===== src/rtl/quad_decoder_counter_pkg.sv =====
// Shared AB phase codes, decode result encoding and the quadrature decode function.
// Latency: none (constants and combinational helper only).
// Backpressure: not applicable.
package quad_decoder_counter_pkg;

  // {A,B} phase codes
  localparam logic [1:0] AB_00 = 2'b00;
  localparam logic [1:0] AB_01 = 2'b01;
  localparam logic [1:0] AB_10 = 2'b10;
  localparam logic [1:0] AB_11 = 2'b11;

  typedef enum logic [1:0] {
    DEC_NONE = 2'd0,
    DEC_UP   = 2'd1,
    DEC_DN   = 2'd2,
    DEC_ERR  = 2'd3
  } dec_e;

  // Classify a transition between two accepted AB values.
  // A leading B counts up, B leading A counts down, both bits flipping is illegal.
  function automatic dec_e quad_decode(input logic [1:0] from_ab, input logic [1:0] to_ab);
    dec_e res;
    case ({from_ab, to_ab})
      {AB_00, AB_10}, {AB_10, AB_11}, {AB_11, AB_01}, {AB_01, AB_00}: res = DEC_UP;
      {AB_00, AB_01}, {AB_01, AB_11}, {AB_11, AB_10}, {AB_10, AB_00}: res = DEC_DN;
      default: res = ((from_ab ^ to_ab) == 2'b11) ? DEC_ERR : DEC_NONE;
    endcase
    return res;
  endfunction

endpackage


===== src/rtl/quad_decoder_counter_phase_filter.sv =====
// Synchronises the 2-bit AB bus and accepts a new value once it has been stable long enough.
// Latency: SYNC_STAGES flops, then FILT_CYCLES cycles of stability before accept_o fires.
// Backpressure: none; accept_o is a single-cycle strobe that is never stalled.
module quad_phase_filter #(
  parameter int SYNC_STAGES = 2,
  parameter int FILT_CYCLES = 4
) (
  input  logic       clk,
  input  logic       rst,
  input  logic [1:0] ab_i,      // raw {A,B}, asynchronous to clk
  output logic [1:0] ab_q_o,    // last accepted value (before this cycle's accept)
  output logic [1:0] ab_s_o,    // synchronised value
  output logic       accept_o   // ab_s_o is accepted this cycle
);

  localparam int CW = $clog2(FILT_CYCLES + 1);
  localparam logic [CW-1:0] FILT_MAX = CW'(FILT_CYCLES);

  logic [SYNC_STAGES-1:0][1:0] sync_q;
  logic [1:0]                  ab_s;
  logic [1:0]                  ab_p_q;   // ab_s one cycle ago, detects a change
  logic [1:0]                  ab_q, ab_q_d;
  logic [CW-1:0]               cnt_q, cnt_d;
  logic                        accept;

  assign ab_s = sync_q[SYNC_STAGES-1];

  // Stability counter: restart on any change, accept once it has counted FILT_CYCLES.
  always_comb begin
    cnt_d  = cnt_q;
    ab_q_d = ab_q;
    accept = 1'b0;
    if (ab_s == ab_q) begin
      cnt_d = '0;
    end else if (ab_s != ab_p_q) begin
      cnt_d = CW'(1);
    end else if (cnt_q == FILT_MAX) begin
      accept = 1'b1;
      ab_q_d = ab_s;
      cnt_d  = '0;
    end else begin
      cnt_d = cnt_q + CW'(1);
    end
  end

  // Synchroniser chain and filter state.
  always_ff @(posedge clk or posedge rst) begin
    if (rst) begin
      sync_q <= '0;
      ab_p_q <= 2'b00;
      ab_q   <= 2'b00;
      cnt_q  <= '0;
    end else begin
      sync_q <= {sync_q[SYNC_STAGES-2:0], ab_i};
      ab_p_q <= ab_s;
      ab_q   <= ab_q_d;
      cnt_q  <= cnt_d;
    end
  end

  assign ab_q_o   = ab_q;
  assign ab_s_o   = ab_s;
  assign accept_o = accept;

endmodule


===== src/rtl/quad_decoder_counter.sv =====
// Quadrature decoder driving a loadable wrapping position counter, with a sticky illegal-jump flag.
// Latency: stable phase edge to count/step update is SYNC_STAGES+FILT_CYCLES+1 clk.
// Backpressure: none; steps are applied immediately, load overrides a coincident step.
module quad_decoder_counter
  import quad_decoder_counter_pkg::*;
#(
  parameter int WIDTH       = 8,
  parameter int SYNC_STAGES = 2,
  parameter int FILT_CYCLES = 4
) (
  input  logic             clk,
  input  logic             rst,
  input  logic             phase_a,
  input  logic             phase_b,
  input  logic             load,
  input  logic [WIDTH-1:0] data,
  input  logic             clr_err,
  output logic [WIDTH-1:0] count,
  output logic             dir,
  output logic             step,
  output logic             err
);

  logic [1:0]       ab_q, ab_s;
  logic             accept;
  dec_e             dec;
  logic             init_q, init_d;
  logic [WIDTH-1:0] count_q, count_d;
  logic             dir_q, dir_d;
  logic             step_q, step_d;
  logic             err_q, err_d;

  quad_phase_filter #(
    .SYNC_STAGES(SYNC_STAGES),
    .FILT_CYCLES(FILT_CYCLES)
  ) u_filter (
    .clk     (clk),
    .rst     (rst),
    .ab_i    ({phase_a, phase_b}),
    .ab_q_o  (ab_q),
    .ab_s_o  (ab_s),
    .accept_o(accept)
  );

  assign dec = quad_decode(ab_q, ab_s);

  // Decode the accepted transition and work out the next counter / flag values.
  always_comb begin
    init_d  = init_q;
    step_d  = 1'b0;
    dir_d   = dir_q;
    err_d   = err_q & ~clr_err;
    count_d = count_q;
    if (accept) begin
      if (init_q) begin
        // First accept after reset only establishes the reference phase.
        init_d = 1'b0;
      end else begin
        case (dec)
          DEC_UP:  begin step_d = 1'b1; dir_d = 1'b1; end
          DEC_DN:  begin step_d = 1'b1; dir_d = 1'b0; end
          DEC_ERR: err_d = 1'b1;   // set beats a same-cycle clr_err
          default: ;
        endcase
      end
    end
    if (load) begin
      count_d = data;   // a coincident step is still reported on step/dir
    end else if (step_d && dir_d) begin
      count_d = count_q + WIDTH'(1);
    end else if (step_d) begin
      count_d = count_q - WIDTH'(1);
    end
  end

  // Output and init registers.
  always_ff @(posedge clk or posedge rst) begin
    if (rst) begin
      init_q  <= 1'b1;
      count_q <= '0;
      dir_q   <= 1'b0;
      step_q  <= 1'b0;
      err_q   <= 1'b0;
    end else begin
      init_q  <= init_d;
      count_q <= count_d;
      dir_q   <= dir_d;
      step_q  <= step_d;
      err_q   <= err_d;
    end
  end

  assign count = count_q;
  assign dir   = dir_q;
  assign step  = step_q;
  assign err   = err_q;

endmodule

===== config.mk =====
export PLATFORM = asap7
export DESIGN_NAME = quad_decoder_counter
export DESIGN_NICKNAME = d
export VERILOG_FILES = /design/src/rtl/quad_decoder_counter_pkg.sv /design/src/rtl/quad_decoder_counter_phase_filter.sv /design/src/rtl/quad_decoder_counter.sv
export SDC_FILE = /design/constraint.sdc
export NUM_CORES = 1
export LEC_CHECK = 0
export ABC_AREA = 1
export BUFFER_PORTS_ARGS = -buffer_cell BUFx4_ASAP7_75t_R
export CAP_MARGIN = 20
export CORE_MARGIN = 1
export CORE_UTILIZATION = 35
export CORNER = TC
export CTS_CLUSTER_SIZE = 16
export DETAILED_ROUTE_END_ITERATION = 10
export PLACE_DENSITY = 0.65
export SYNTH_ARGS = -nofsm -noshare
export SYNTH_HDL_FRONTEND = slang
export SYNTH_HIERARCHICAL = 1
export SYNTH_MINIMUM_KEEP_SIZE = 0
export SYNTH_SLANG_ARGS = --single-unit

===== constraint.sdc =====
# times in ps, capacitances in fF
create_clock -name clk -period 610 [get_ports clk]
set_clock_uncertainty 10 [all_clocks]
set_input_delay 122 -clock clk [delete_from_list [all_inputs] [get_ports clk]]
set_output_delay 122 -clock clk [all_outputs]
set_load 0.5 [all_outputs]

===== asap7_excerpts/config.mk =====
# Excerpt of asap7/config.mk
# The design's config.mk overrides what is set with ?=.
export DONT_USE_CELLS          = *x1p*_ASAP7* *xp*_ASAP7*
export DONT_USE_CELLS          += SDF* ICG*
export IO_PLACER_H             ?= M4
export IO_PLACER_V             ?= M5
export PLACE_DENSITY ?= 0.60
export MIN_ROUTING_LAYER       ?= M2
export MIN_CLK_ROUTING_LAYER   ?= M4
export MAX_ROUTING_LAYER       ?= M7

===== asap7_excerpts/tech.lef =====
# Excerpt of asap7/lef/asap7_tech_1x_201209.lef
LAYER M2
  TYPE ROUTING ;
  DIRECTION HORIZONTAL ;
  WIDTH 0.018 ;
  PITCH 0.045 0.036 ;
END M2
LAYER M3
  TYPE ROUTING ;
  DIRECTION VERTICAL ;
  PITCH 0.036 ;
  WIDTH 0.018 ;
END M3
LAYER M4
  TYPE ROUTING ;
  DIRECTION HORIZONTAL ;
  PITCH 0.048 ;
  WIDTH 0.024 ;
END M4
LAYER M5
  TYPE ROUTING ;
  DIRECTION VERTICAL ;
  PITCH 0.048 ;
  WIDTH 0.024 ;
END M5
LAYER M6
  TYPE ROUTING ;
  DIRECTION HORIZONTAL ;
  PITCH 0.064 ;
  WIDTH 0.032 ;
END M6
LAYER M7
  TYPE ROUTING ;
  DIRECTION VERTICAL ;
  PITCH 0.064 ;
  WIDTH 0.032 ;
  TYPE ROUTING ;
  DIRECTION VERTICAL ;
END M7
# Excerpt of asap7/lef/asap7sc7p5t_28_R_1x_220121a.lef
SITE asap7sc7p5t
  CLASS CORE ;
  SIZE 0.054 BY 0.270 ;
END asap7sc7p5t

===== asap7_excerpts/setRC.tcl =====
# Excerpt of asap7/setRC.tcl
# Resistance in kohm and capacitance in fF, per um of wire. Final timing uses extracted values instead.
set_layer_rc -layer M2 -resistance 4.62311E-02 -capacitance 1.84542E-01
set_layer_rc -layer M3 -resistance 3.63251E-02 -capacitance 1.53955E-01
set_layer_rc -layer M4 -resistance 2.03083E-02 -capacitance 1.89434E-01
set_layer_rc -layer M5 -resistance 1.93005E-02 -capacitance 1.71593E-01
set_layer_rc -layer M6 -resistance 1.18619E-02 -capacitance 1.76146E-01
set_layer_rc -layer M7 -resistance 1.25311E-02 -capacitance 1.47030E-01
set_wire_rc -signal -resistance 3.23151E-02 -capacitance 1.73323E-01
set_wire_rc -clock -resistance 5.13971E-02 -capacitance 1.44549E-01

===== asap7_excerpts/cells.lib =====
/* An excerpt, not the whole library; the values are those that the flow read. Cells: for some kinds
   of gate, the type with the most instances after synthesis of the first run. Some cells of the
   worst setup path after layout of the first run are included. Some of that path's arcs have their
   delay table, with only the index points near the path's slews and loads. Where several tables fit
   an arc's edges, the slowest sets its delay; tables that set no delay on this path are left out.
   All files have the units and conditions of the first. Other cells, attributes and tables are
   omitted. */
/* asap7/lib/NLDM/asap7sc7p5t_INVBUF_RVT_TT_nldm_220122.lib.gz */
library (asap7sc7p5t_INVBUF_RVT_TT_nldm_211120) {
  delay_model : table_lookup;
  capacitive_load_unit (1,ff);
  leakage_power_unit : "1pW";
  time_unit : "1ps";
  voltage_unit : "1V";
  nom_temperature : 25;
  nom_voltage : 0.7;
  operating_conditions (PVT_0P7V_25C) {
    process : 1;
    temperature : 25;
    voltage : 0.7;
  }
  cell (INVx1_ASAP7_75t_R) {
    area : 0.04374;
    leakage_power () {
      value : 51.1588;
    }
    pin (Y) {
      direction : output;
      function : "!A";
    }
    pin (A) {
      direction : input;
      capacitance : 0.619928;
    }
  }
}
/* asap7/lib/NLDM/asap7sc7p5t_OA_RVT_TT_nldm_211120.lib.gz */
library (asap7sc7p5t_OA_RVT_TT_nldm_211120) {
  lu_table_template (delay_template_7x7_x1) {
    variable_1 : input_net_transition;
    variable_2 : total_output_net_capacitance;
  }
  cell (OAI21x1_ASAP7_75t_R) {
    area : 0.11664;
    pin (Y) {
      direction : output;
      function : "(!A1 * !A2) + (!B)";
      timing () {
        related_pin : "A2";
        timing_sense : negative_unate;
        timing_type : combinational;
        cell_rise (delay_template_7x7_x1) {
          index_1 ("10, 20");
          index_2 ("0.72, 1.44, 2.88");
          values ( \
            "11.6909, 14.5349, 20.1832", \
            "14.1583, 17.2087, 22.8561" \
          );
        }
      }
    }
    pin (A1) {
      direction : input;
      capacitance : 1.1124;
    }
    pin (A2) {
      direction : input;
      capacitance : 0.952497;
    }
    pin (B) {
      direction : input;
      capacitance : 1.25069;
    }
  }
}
/* asap7/lib/NLDM/asap7sc7p5t_SEQ_RVT_TT_nldm_220123.lib */
library (asap7sc7p5t_SEQ_RVT_TT_nldm_220123) {
  lu_table_template (delay_template_7x7) {
    variable_1 : input_net_transition;
    variable_2 : total_output_net_capacitance;
  }
  cell (DFFASRHQNx1_ASAP7_75t_R) {
    area : 0.37908;
    leakage_power () {
      value : 288.555;
    }
    pin (QN) {
      direction : output;
      function : "IQN";
      timing () {
        related_pin : "CLK";
        timing_sense : non_unate;
        timing_type : rising_edge;
        cell_rise (delay_template_7x7) {
          index_1 ("40, 80, 160");
          index_2 ("1.44, 2.88, 5.76");
          values ( \
            "67.1315, 75.668, 89.7751", \
            "75.034, 83.5705, 97.6775", \
            "85.7686, 94.3048, 108.414" \
          );
        }
      }
    }
    pin (CLK) {
      direction : input;
      capacitance : 0.462899;
    }
    pin (D) {
      direction : input;
      capacitance : 0.561679;
    }
    pin (RESETN) {
      direction : input;
      capacitance : 0.73979;
    }
    pin (SETN) {
      direction : input;
      capacitance : 1.07945;
    }
    ff (IQN,IQNN) {
      clear : "!SETN";
      clocked_on : "CLK";
      next_state : "!D";
      preset : "!RESETN";
    }
  }
}
/* asap7/lib/NLDM/asap7sc7p5t_SIMPLE_RVT_TT_nldm_211120.lib.gz */
library (asap7sc7p5t_SIMPLE_RVT_TT_nldm_211120) {
  lu_table_template (delay_template_7x7_x1) {
    variable_1 : input_net_transition;
    variable_2 : total_output_net_capacitance;
  }
  cell (AND2x2_ASAP7_75t_R) {
    area : 0.08748;
    pin (Y) {
      direction : output;
      function : "(A * B)";
      timing () {
        related_pin : "A";
        timing_sense : positive_unate;
        timing_type : combinational;
        cell_rise (delay_template_7x7_x1) {
          index_1 ("10, 20, 40");
          index_2 ("2.88, 5.76, 11.52");
          values ( \
            "24.452, 30.7625, 42.4974", \
            "26.7769, 33.0713, 44.8158", \
            "30.6699, 37.0588, 48.8393" \
          );
        }
      }
    }
    pin (A) {
      direction : input;
      capacitance : 0.483326;
    }
    pin (B) {
      direction : input;
      capacitance : 0.526322;
    }
  }
  cell (FAx1_ASAP7_75t_R) {
    area : 0.20412;
    pin (CON) {
      direction : output;
      function : "(!A * !B) + (!A * !CI) + (!B * !CI)";
      timing () {
        related_pin : "CI";
        timing_sense : negative_unate;
        timing_type : combinational;
        when : "(!A * B)";
        cell_rise (delay_template_7x7_x1) {
          index_1 ("10, 20, 40");
          index_2 ("1.44, 2.88, 5.76");
          values ( \
            "25.8776, 37.3081, 60.1437", \
            "28.9828, 40.3977, 63.193", \
            "35.5839, 47.0042, 69.6555" \
          );
        }
      }
    }
    pin (SN) {
      direction : output;
      function : "(A * B * !CI) + (A * !B * CI) + (!A * B * CI) + (!A * !B * !CI)";
    }
    pin (A) {
      direction : input;
      capacitance : 1.82696;
    }
    pin (B) {
      direction : input;
      capacitance : 1.99671;
    }
    pin (CI) {
      direction : input;
      capacitance : 1.49446;
    }
  }
  cell (NAND2x1_ASAP7_75t_R) {
    area : 0.08748;
    leakage_power () {
      value : 91.2355;
    }
    pin (Y) {
      direction : output;
      function : "(!A) + (!B)";
    }
    pin (A) {
      direction : input;
      capacitance : 0.990183;
    }
    pin (B) {
      direction : input;
      capacitance : 0.990331;
    }
  }
  cell (NAND2x2_ASAP7_75t_R) {
    area : 0.1458;
    pin (Y) {
      direction : output;
      function : "(!A) + (!B)";
      timing () {
        related_pin : "A";
        timing_sense : negative_unate;
        timing_type : combinational;
        cell_fall (delay_template_7x7_x1) {
          index_1 ("20, 40");
          index_2 ("5.76, 11.52, 23.04");
          values ( \
            "17.5274, 25.8367, 42.3793", \
            "21.4643, 30.6183, 47.2899" \
          );
        }
      }
    }
    pin (A) {
      direction : input;
      capacitance : 1.92205;
    }
    pin (B) {
      direction : input;
      capacitance : 2.03952;
    }
  }
  cell (NOR2x2_ASAP7_75t_R) {
    area : 0.1458;
    pin (Y) {
      direction : output;
      function : "(!A * !B)";
      timing () {
        related_pin : "B";
        timing_sense : negative_unate;
        timing_type : combinational;
        cell_rise (delay_template_7x7_x1) {
          index_1 ("10, 20, 40");
          index_2 ("5.76, 11.52");
          values ( \
            "18.6496, 29.9308", \
            "21.7877, 33.1574", \
            "27.949, 39.6375" \
          );
        }
      }
    }
    pin (A) {
      direction : input;
      capacitance : 1.93079;
    }
    pin (B) {
      direction : input;
      capacitance : 2.05083;
    }
  }
  cell (XOR2x1_ASAP7_75t_R) {
    area : 0.17496;
    pin (Y) {
      direction : output;
      function : "(A * !B) + (!A * B)";
      timing () {
        related_pin : "A";
        timing_sense : positive_unate;
        timing_type : combinational;
        when : "!B";
        cell_rise (delay_template_7x7_x1) {
          index_1 ("20, 40");
          index_2 ("0.72, 1.44");
          values ( \
            "22.1141, 25.1742", \
            "26.7859, 29.843" \
          );
        }
      }
    }
    pin (A) {
      direction : input;
      capacitance : 1.519;
    }
    pin (B) {
      direction : input;
      capacitance : 1.52258;
    }
  }
}

## Use of the excerpt's cells after synthesis of the first run

Instances and area:

| cell | count | area (um^2) |
|---|---|---|
| INVx1 | 28 | 1.225 |
| DFFASRHQNx1 | 23 | 8.719 |
| NAND2x1 | 15 | 1.312 |
| OAI21x1 | 13 | 1.516 |
| NAND2x2 | 6 | 0.875 |
| XOR2x1 | 5 | 0.875 |
| NOR2x2 | 5 | 0.729 |
| AND2x2 | 5 | 0.437 |
| FAx1 | 1 | 0.204 |
| types not in the excerpt (21) | 78 | 8.923 |
| total | 179 | 24.815 |

## Cell delays on the worst setup path of the routed design of the first run

Extracted parasitics: loads include the wires, and delays are computed at the effective capacitance, not at the whole load.

- Path kind: register to register
- Clock arrival at the launching flip-flop: 50.3 ps

Arcs:

| cell | pins | edges | wire delay to the input (ps) | slew at the input (ps) | output load (fF) | cell delay (ps) |
|---|---|---|---|---|---|---|
| DFFASRHQNx1 | CLK->QN | rise->rise | 0.0 | 41.8 | 5.30 | 87.6 |
| XNOR2x2 | A->Y | rise->fall | 0.4 | 61.3 | 2.16 | 48.4 |
| NAND2x2 | B->Y | fall->rise | 0.2 | 15.3 | 3.26 | 15.9 |
| NAND2x2 | B->Y | rise->fall | 0.2 | 21.7 | 4.33 | 15.8 |
| NOR2x1 | B->Y | fall->rise | 0.3 | 20.1 | 1.54 | 16.2 |
| AND2x2 | A->Y | rise->rise | 0.1 | 20.1 | 3.91 | 28.9 |
| NAND2x2 | A->Y | rise->fall | 0.3 | 23.2 | 6.52 | 19.1 |
| NOR2x2 | B->Y | fall->rise | 0.3 | 25.6 | 9.55 | 30.4 |
| INVx2 | A->Y | rise->fall | 1.2 | 49.6 | 4.01 | 21.4 |
| FAx1 | CI->CON | fall->rise | 0.3 | 25.8 | 2.51 | 39.4 |
| INVx1 | A->Y | rise->fall | 0.1 | 63.7 | 1.32 | 20.3 |
| OAI21x1 | B->Y | fall->rise | 0.1 | 23.0 | 2.08 | 14.6 |
| NOR2x2 | B->Y | rise->fall | 0.2 | 27.2 | 2.11 | 14.7 |
| NOR2x1 | B->Y | fall->rise | 0.1 | 20.9 | 1.58 | 16.6 |
| XOR2x1 | A->Y | rise->rise | 0.0 | 20.5 | 1.11 | 23.9 |
| NOR2x1 | B->Y | rise->fall | 0.1 | 19.6 | 1.01 | 12.8 |
| OAI21x1 | A2->Y | fall->rise | 0.1 | 17.7 | 0.70 | 13.5 |

- Data arrival time: 494.1 ps
- Required time: 635.0 ps
- Slack: 141.0 ps

==> results.cfg, run 1 <==
[layout]
utilization = 0.445
num_antenna_cells = 0
area_growth_syn_to_layout_pct = 21.4
fin_nets = 241
layout.cells.most_common = INVx1
most-common-layout-cells = 28 x INVx1, 24 x BUFx4, 23 x DFFASRHQNx1, 23 x TIEHIx1, 15 x NAND2x1
seqCellArea_um2 = 8.72
multi_input_area_um2 = 14.2
fillerInstances = 355
drive_gt1_frac = 0.320

[timing]
max_freq_ghz = 2.13
worst_pin_slew_ps = 114
rsz0062_at_grt = no
slew_headroom = 0.645
finalHoldViolations = 0
tns_ps = 0
setup_viol = 0
finalMaxSlewViolations = 0
finalCriticalPeriod_ps = 469
min_period_over_period = 0.769

[setup_path]
critPathKind = flip-flop to flip-flop
endpoint_kind = flip-flop
required_ps = 635
cp_max_fo = 9
arrival_ps = 494
cp-start-kind = flip-flop

[logic_synthesis]
ys_ff_latch = 23
ys_types = 30
ys_warn_count = 33
postSynth.asyncResetShare = 1.00
synth.avg_cell_area_um2 = 0.139
synth-main-ff-cell = DFFASRHQNx1
syn_area_um2 = 24.8
yosysSeqAreaShare = 0.351
syn_inst = 179

[global_routing]
grt_pass1_wl_um = 682
groute.usage.overall = 0.0486
grt-ovfl-total = 0
grt_max_degree = 14
grt_pass1_vias = 1518

[run]
cap_violations = 0

[clock_network]
cts_buffers = 3
cts_buffer_depth = 2
holdBufCountCts = 0
ctsResizeCount = 0
cts_tree = built
htree_num_levels = 1
root_buffer = BUFx2
path_clk_slew_ps = 42
cts_setup_buffers = 0
insertion_delay_ps = 50
clock-sinks = 23

[place]
io_buffers = 24
place.gp.congestion = 0.524
dp_hpwl_um = 328

[power_and_ir_drop]
ir_drop_uv = 1280
pwr_density_cell_nw_per_um2 = 3560
p_leak_uw = 0.0199

[floorplanning]
ios = 25
die_area_um2 = 109
num_rows = 30
core_area_um2 = 67.8
start_util = 0.366
die_x_um = 10.4
chipHeight_um = 10.4

[detailed_routing]
wire_per_inst_um = 1.44
initialDrtViolationCount = 39
route.detailed.drc = 0
vias_per_cell = 5.53
routed_wl_um = 409
ant_nets = 0
drt-pass1-iter-count = 4
vias = 1576

[min_path]
hp-class = flip-flop to flip-flop

[outcome]
status = completed
==> kinds of logic after synthesis <==
logic type	after synthesis	synth area share
XOR/XNOR	20	0.132
AO/OA/AOI/OAI	38	0.172
adder cells (fa/ha/maj)	1	0.00823
buffers and inverters	37	0.0746
other	2	0.00353
flip-flops	23	0.351
AND/OR/NAND/NOR	58	0.258
==> critical path, cell delays in order, from the launching register on <==
cell and delay [ps]:
DFFASRHQNx1 88, XNOR2x2 48, NAND2x2 16, NAND2x2 16, NOR2x1 16, AND2x2 29
NAND2x2 19, NOR2x2 30, INVx2 21, FAx1 39, INVx1 20, OAI21x1 15
NOR2x2 15, NOR2x1 17, XOR2x1 24, NOR2x1 13, OAI21x1 14
==> flip-flops by register name (all words and copies together), names as in the netlist <==
signal           count
count                8
u_filter/cnt_q       3
u_filter/ab_p_q      2
u_filter/ab_q_o      2
u_filter/ab_s_o      2
u_filter/sync_q      2
dir                  1
err                  1
init_q               1
step                 1
==> through the flow <==
step	total power [uW]	setup slack (ps)	std cells	hold WS [ps]	cell area, um2
floorplan	73.7	167	200	36.6	25.7
global placement	82.0	152	281	37.0	29.7
detailed placement	81.9	143	281	37.5	29.7
CTS	108	139	285	35.3	30.1
global route	111	118	285	36.8	30.1
finish	107	141	285	34.6	30.1
==> report_power, final <==
part | total (uW) | leakage, uW | switching, uW | internal, uW
logic | 41.7 | 0.0155 | 22.3 | 19.4
registers | 38.9 | 0.00381 | 3.61 | 35.3
clock network | 26.7 | 0.000512 | 14.7 | 12.0
total | 107 | 0.0199 | 40.6 | 66.6
==> layout make-up <==
class	count	area share
multi-input cells	117	0.470
repair buffers	24	0.0813
inverters	34	0.0542
well taps	60	0.0581
tie cells	23	0.0334
clock buffers	4	0.0140
flip-flops and latches	23	0.289
==> final timing paths <==
path / start / endpoint / slack (ps) / cells after the start
min: u_filter/sync_q[0]$_DFF_PP0_ / u_filter/ab_s_o[0]$_DFF_PP0_ / 35 / 1
min reg2reg: u_filter/sync_q[0]$_DFF_PP0_ / u_filter/ab_s_o[0]$_DFF_PP0_ / 35 / 1
min in group asynchronous: rst / u_filter/ab_q_o[0]$_DFFE_PP0P_ / 82 / 2
max reg2reg: u_filter/ab_s_o[0]$_DFF_PP0_ / count[4]$_DFFE_PP0P_ / 141 / 16
max: u_filter/ab_s_o[0]$_DFF_PP0_ / count[4]$_DFFE_PP0P_ / 141 / 16
max in group asynchronous: rst / init_q$_DFFE_PP1P_ / 447 / 2
==> metal layers <==
| layer | GRT usage | routed length [um] |
|---|---|---|
| M3 | 0.0790 | 177 |
| M4 | 0.0122 | 29 |
| M6 | 0 | 0 |
| M5 | 0.0231 | 17 |
| M2 | 0.127 | 184 |
| M7 | 0 | 0 |
==> cell usage after synthesis (5+ instances only) <==
| cell | count | area share |
|---|---|---|
| INVx1 | 28 | 0.049 |
| DFFASRHQNx1 | 23 | 0.35 |
| NAND2x1 | 15 | 0.053 |
| OAI21x1 | 13 | 0.061 |
| NOR2x1 | 12 | 0.042 |
| XOR2x2 | 9 | 0.058 |
| AOI21x1 | 8 | 0.038 |
| AO21x1 | 7 | 0.025 |
| NAND2x2 | 6 | 0.035 |
| NAND3x1 | 6 | 0.039 |
| XNOR2x2 | 6 | 0.039 |
| AND2x2 | 5 | 0.018 |
| AND3x1 | 5 | 0.018 |
| INVx2 | 5 | 0.012 |
| NOR2x2 | 5 | 0.029 |
| XOR2x1 | 5 | 0.035 |
Power figures use the tool's default switching activity.
==> run 2, diff against run 1 <==
--- a/config.mk
+++ b/config.mk
@@ -5,7 +5,7 @@
 export SDC_FILE = /design/constraint.sdc
 export NUM_CORES = 1
 export LEC_CHECK = 0
-export ABC_AREA = 1
+export ABC_AREA = 0
 export BUFFER_PORTS_ARGS = -buffer_cell BUFx4_ASAP7_75t_R
 export CAP_MARGIN = 20
 export CORE_MARGIN = 1
@@ -13,7 +13,7 @@
 export CORNER = TC
 export CTS_CLUSTER_SIZE = 16
 export DETAILED_ROUTE_END_ITERATION = 10
-export PLACE_DENSITY = 0.65
+export PLACE_DENSITY = 0.67
 export SYNTH_ARGS = -nofsm -noshare
 export SYNTH_HDL_FRONTEND = slang
 export SYNTH_HIERARCHICAL = 1
==> constraint.sdc (replaced) <==
# times in ps, capacitances in fF
create_clock -name clk -period 430 [get_ports clk]
set_clock_uncertainty 10 [all_clocks]
set_input_delay 86 -clock clk [delete_from_list [all_inputs] [get_ports clk]]
set_output_delay 86 -clock clk [all_outputs]
set_load 0.5 [all_outputs]
==> results.cfg, run 2 <==
[detailed_routing]
wire_per_inst_um = 1.41
vias = 1432
vias_per_cell = 5.59
routed_wl_um = 360
initialDrtViolationCount = 10
route.detailed.drc = 0
drt-pass1-iter-count = 2
ant_nets = 0

[setup_path]
required_ps = 453
arrival_ps = 440
cp_max_fo = 4
critPathKind = flip-flop to flip-flop
cp-start-kind = flip-flop
startpoint = u_filter/ab_s_o[0]$_DFF_PP0_
r2r-start = u_filter/ab_s_o[0]$_DFF_PP0_
endpoint_kind = flip-flop

[timing]
tns_ps = 0
finalCriticalPeriod_ps = 416
fin_ws_ps = 13.5
min_period_over_period = 0.969
finalHoldViolations = 0
worst_hold_slack_ps = 25.1
finalMaxSlewViolations = 0
worst_pin_slew_ps = 108
setup_viol = 0
rsz0062_at_grt = yes
slew_headroom = 0.663
max_freq_ghz = 2.40

[floorplanning]
chipHeight_um = 9.75
ios = 25
num_rows = 28
die_x_um = 9.75
start_util = 0.362
die_area_um2 = 95.0
core_area_um2 = 58.0

[place]
place.gp.congestion = 0.511
dp_hpwl_um = 285
dp_cells = 246
io_buffers = 24
pre_cts_slack_ps = 2.72

[logic_synthesis]
synth-main-ff-cell = DFFASRHQNx1
yosysSeqAreaShare = 0.415
yosys.area.top_type = DFFASRHQNx1
syn_inst = 144
ys_warn_count = 33
syn_area_um2 = 21.0
ys_top_cells_by_count = 28 x INVx1, 23 x DFFASRHQNx1, 10 x XNOR2x1, 9 x AO21x1, 8 x AND2x2
yosysMostFrequentCell = INVx1
yosys-top-cells-area = DFFASRHQNx1 42%, XNOR2x1 8.3%, INVx1 5.8%
postSynth.asyncResetShare = 1.00
ys_types = 34
synth_top_area_frac = 0.415
synth.avg_cell_area_um2 = 0.146
ys_ff_latch = 23

[clock_network]
cts_tree = built
clock-sinks = 23
path_clk_slew_ps = 42
ctsResizeCount = 0
cts_buffers = 3
root_buffer = BUFx2
htree_num_levels = 1
cts_buffer_depth = 2
insertion_delay_ps = 52

[layout]
num_antenna_cells = 0
fillerInstances = 328
drive_gt1_frac = 0.350
area_growth_syn_to_layout_pct = 28.8
most-common-layout-cells = 27 x INVx1, 24 x BUFx4, 23 x DFFASRHQNx1, 23 x TIEHIx1, 11 x BUFx3
layoutNonFillerInstCount = 256
largest_register_ffs = 8
layout.cells.most_common = INVx1
fin_nets = 216

[power_and_ir_drop]
pwr_density_cell_nw_per_um2 = 4960
p_leak_uw = 0.0191
ir_drop_uv = 1410

[global_routing]
groute.usage.overall = 0.0482
grt-ovfl-total = 0
grt_pass1_vias = 1283
grt_max_degree = 15
grt_pass1_wl_um = 593

[outcome]
status = completed

[run]
cap_violations = 0

[min_path]
hp-class = input port to flip-flop
hp-start = phase_b
run 2: area by class of cell:
class,count,area (um2),area share
clock buffer,3,0.219,0.00809
clock inverter,1,0.0875,0.00323
inverter,30,1.40,0.0518
multi-input combinational,85,10.6,0.391
sequential,23,8.72,0.322
tap,56,1.63,0.0604
tie,23,1.01,0.0372
timing repair buffer,35,3.41,0.126
run 2: where the power goes:
| group | internal [uW] | switching (uW) |
|---|---|---|
| Sequential | 52.1 | 5.31 |
| Clock | 8.45 | 21.6 |
| Combinational | 24.6 | 22.1 |
run 2: timing repair:
action | in CTS | in global routing
setup buffers | 0 | 6
hold buffers | 0 | 0
pin swaps | 1 | 6
setup endpoints to repair | 1 | 3
run 2: worst paths after layout:
path                                                 to  slack (ps)  cells past startpoint
max                                count[6]$_DFFE_PP0P_          14                     13
min                        u_filter/sync_q[0]$_DFF_PP0_          25                      1
max reg2reg                        count[6]$_DFFE_PP0P_          14                     13
min reg2reg                u_filter/ab_s_o[1]$_DFF_PP0_          34                      1
max in group asynchronous            init_q$_DFFE_PP1P_         308                      2
min in group asynchronous  u_filter/ab_p_q[0]$_DFF_PP0_          44                      2
run 2: metrics by stage:
stage               utilization  total power, uW  instance area [um2]
floorplan                     -             93.2                 22.0
global placement          0.452              105                 26.2
detailed placement        0.452              105                 26.2
CTS                       0.457              134                 26.5
global route              0.467              139                 27.0
finish                    0.467              134                 27.0
run 2: worst max-delay path, cell delays in order, from the launching register on:
cell         delay (ps)
DFFASRHQNx1          80
XOR2x2               42
OA211x2              31
NAND2x2              11
INVx2                13
AND2x4               21
AND3x4               29
INVx5                10
FAx1                 32
AND3x1               36
NAND2x1              10
OR3x1                33
AO21x1               25
AOI221x1             14
run 2: cells by family after synthesis:
family	share of synthesized area
AOI/OAI and AO/OA	0.177
adders and majority gates	0.00972
xor gates and xnor gates	0.147
DFF	0.415
other	0.00417
buffers and inverters	0.0799
and+or+nand+nor	0.167
run 2: routing by layer:
metal / wire (um) / share of wire / GRT usage / up-vias
M1: - / - / - / 541
M2: 148 / 0.41 / 0.120 / 792
M3: 164 / 0.46 / 0.0816 / 82
M4: 33 / 0.092 / 0.0131 / 17
M5: 14 / 0.039 / 0.0229 / 0
M6: 0 / 0 / 0 / 0
M7: 0 / 0 / 0 / -
==> run 3, diff against run 2 <==
--- a/config.mk
+++ b/config.mk
@@ -13,7 +13,9 @@
 export CORNER = TC
 export CTS_CLUSTER_SIZE = 16
 export DETAILED_ROUTE_END_ITERATION = 10
+export HOLD_SLACK_MARGIN = 12.0
 export PLACE_DENSITY = 0.67
+export SETUP_SLACK_MARGIN = 30.0
 export SYNTH_ARGS = -nofsm -noshare
 export SYNTH_HDL_FRONTEND = slang
 export SYNTH_HIERARCHICAL = 1
==> results.cfg, run 3 (synthesis gave the netlist of run 2 again) <==
[layout]
drive_gt1_frac = 0.356
num_antenna_cells = 0
fillerInstances = 290
layout.cells.most_common = INVx1
most-common-layout-cells = 27 x INVx1, 24 x BUFx4, 23 x DFFASRHQNx1, 23 x TIEHIx1, 13 x BUFx3
area_growth_syn_to_layout_pct = 29.7
final_cell_area_um2 = 27.2
fin_nets = 218
multi_input_area_um2 = 10.6
largest_register_ffs = 8
seqCellArea_um2 = 8.72

[detailed_routing]
vias_per_cell = 5.55
vias = 1431
wire_per_inst_um = 1.41
wl_m3_um = 167
routed_wl_um = 363
route.detailed.drc = 0
initialDrtViolationCount = 20
drt-pass1-iter-count = 2
wl_m2_um = 152
ant_nets = 0
route.m4.wl_um = 32

[clock_network]
cts_buffer_depth = 2
ctsResizeCount = 0
cts_buffers = 3
insertion_delay_ps = 51
holdBufCountCts = 0
path_clk_slew_ps = 44
htree_num_levels = 1
clock-sinks = 23
cts_tree = built
root_buffer = BUFx2

[floorplanning]
ios = 25
start_util = 0.362
die_area_um2 = 95.0
num_rows = 28
core_area_um2 = 58.0
die_x_um = 9.75
chipHeight_um = 9.75

[setup_path]
path_buf_inv = 2
cp-start-kind = flip-flop
max_stage_delay_ps = 80
endpoint_kind = flip-flop
required_ps = 451
worst_path_dominant_cell_family = simple AND/OR/NAND/NOR gates
critPathKind = flip-flop to flip-flop
cpMaxStageDelayCell = DFFASRHQNx1
path_cells = XOR2x2, OA211x2, NAND2x2, INVx2, AND2x4, AND3x4, INVx5, FAx1, AND3x1, NAND2x1, OR3x1, AO21x1, AOI221x1
cp_max_fo = 3
arrival_ps = 435

[global_routing]
grt-ovfl-total = 0
grt_pass1_vias = 1283
grt_max_degree = 15
grt_pass1_wl_um = 593
groute.usage.overall = 0.0480

[run]
cap_violations = 0

[timing]
rsz0062_at_grt = yes
setup_viol = 0
max_freq_ghz = 2.41
slew_headroom = 0.664
finalCriticalPeriod_ps = 414
worst_pin_slew_ps = 108
finalHoldViolations = 0
finalMaxSlewViolations = 0
fin_ws_ps = 15.8
min_period_over_period = 0.963

[place]
pre_cts_slack_ps = 3.33
place.gp.congestion = 0.520
io_buffers = 24
placed_area_um2 = 26.2
dp_hpwl_um = 282

[outcome]
status = completed

[power_and_ir_drop]
p_leak_uw = 0.0194
ir_drop_uv = 1650
pwr_density_cell_nw_per_um2 = 4930

[min_path]
hp-class = input port to flip-flop
[run 3: cell count changes in the layout (fill, tap and decap cells not counted)]
cell / change
BUFx3: +2
[run 3: layer usage]
layer,global-route usage,share of wire
M2,0.118,0.42
M3,0.0864,0.46
M4,0.0135,0.088
M5,0.0172,0.030
M6,0,0
M7,0,0
[run 3: power breakdown]
part	total, uW	internal [uW]	switching, uW
Sequential	57.4	52.1	5.25
Combinational	47.2	24.7	22.4
Clock	29.7	8.44	21.3
Total	134	85.3	48.9
[run 3: final timing paths]
path / start / end / slack, ps / depth (start not counted)
worst max register to register: u_filter/ab_s_o[0]$_DFF_PP0_ / count[6]$_DFFE_PP0P_ / 16 / 13
worst max-delay path: u_filter/ab_s_o[0]$_DFF_PP0_ / count[6]$_DFFE_PP0P_ / 16 / 13
worst min register to register: u_filter/sync_q[0]$_DFF_PP0_ / u_filter/ab_s_o[0]$_DFF_PP0_ / 34 / 1
max in group asynchronous: rst / init_q$_DFFE_PP1P_ / 305 / 2
min in group asynchronous: rst / u_filter/ab_p_q[0]$_DFF_PP0_ / 44 / 2
worst min-delay path: phase_b / u_filter/sync_q[0]$_DFF_PP0_ / 25 / 1
[run 3: final cells by class]
type	count	area share
Multi-Input combinational cell	85	0.388
Timing Repair Buffer	37	0.132
Inverter	30	0.0514
Clock inverter	1	0.00321
Sequential cell	23	0.320
Tap cell	56	0.0600
Tie cell	23	0.0370
Clock buffer	3	0.00803
[run 3: through the flow]
stage	setup TNS (ps)	hold WS, ps	power (uW)	instances	util
after floorplan	-8.43	36.6	93.2	165	-
after global placement	0	36.9	105	246	0.452
after detailed placement	0	37.2	105	246	0.452
after CTS	0	23.8	135	256	0.467
after global routing	0	20.8	139	258	0.470
final	0	24.6	134	258	0.470
[run 3: worst reg2reg max path, stage by stage, from the launching register on]
cell and delay (ps):
DFFASRHQNx1 80, XOR2x2 42, OA211x2 31, NAND2x2 13, INVx2 12, AND2x4 20
AND3x4 28, INVx5 8, FAx1 30, AND3x1 36, NAND2x1 10, OR3x1 33
AO21x1 25, AOI221x1 15
[run 3: repair_timing]
item                                    in CTS  in global routing
setup buffers                                6                  2
endpoints found under the setup margin       3                  3
pin swaps                                   10                  1
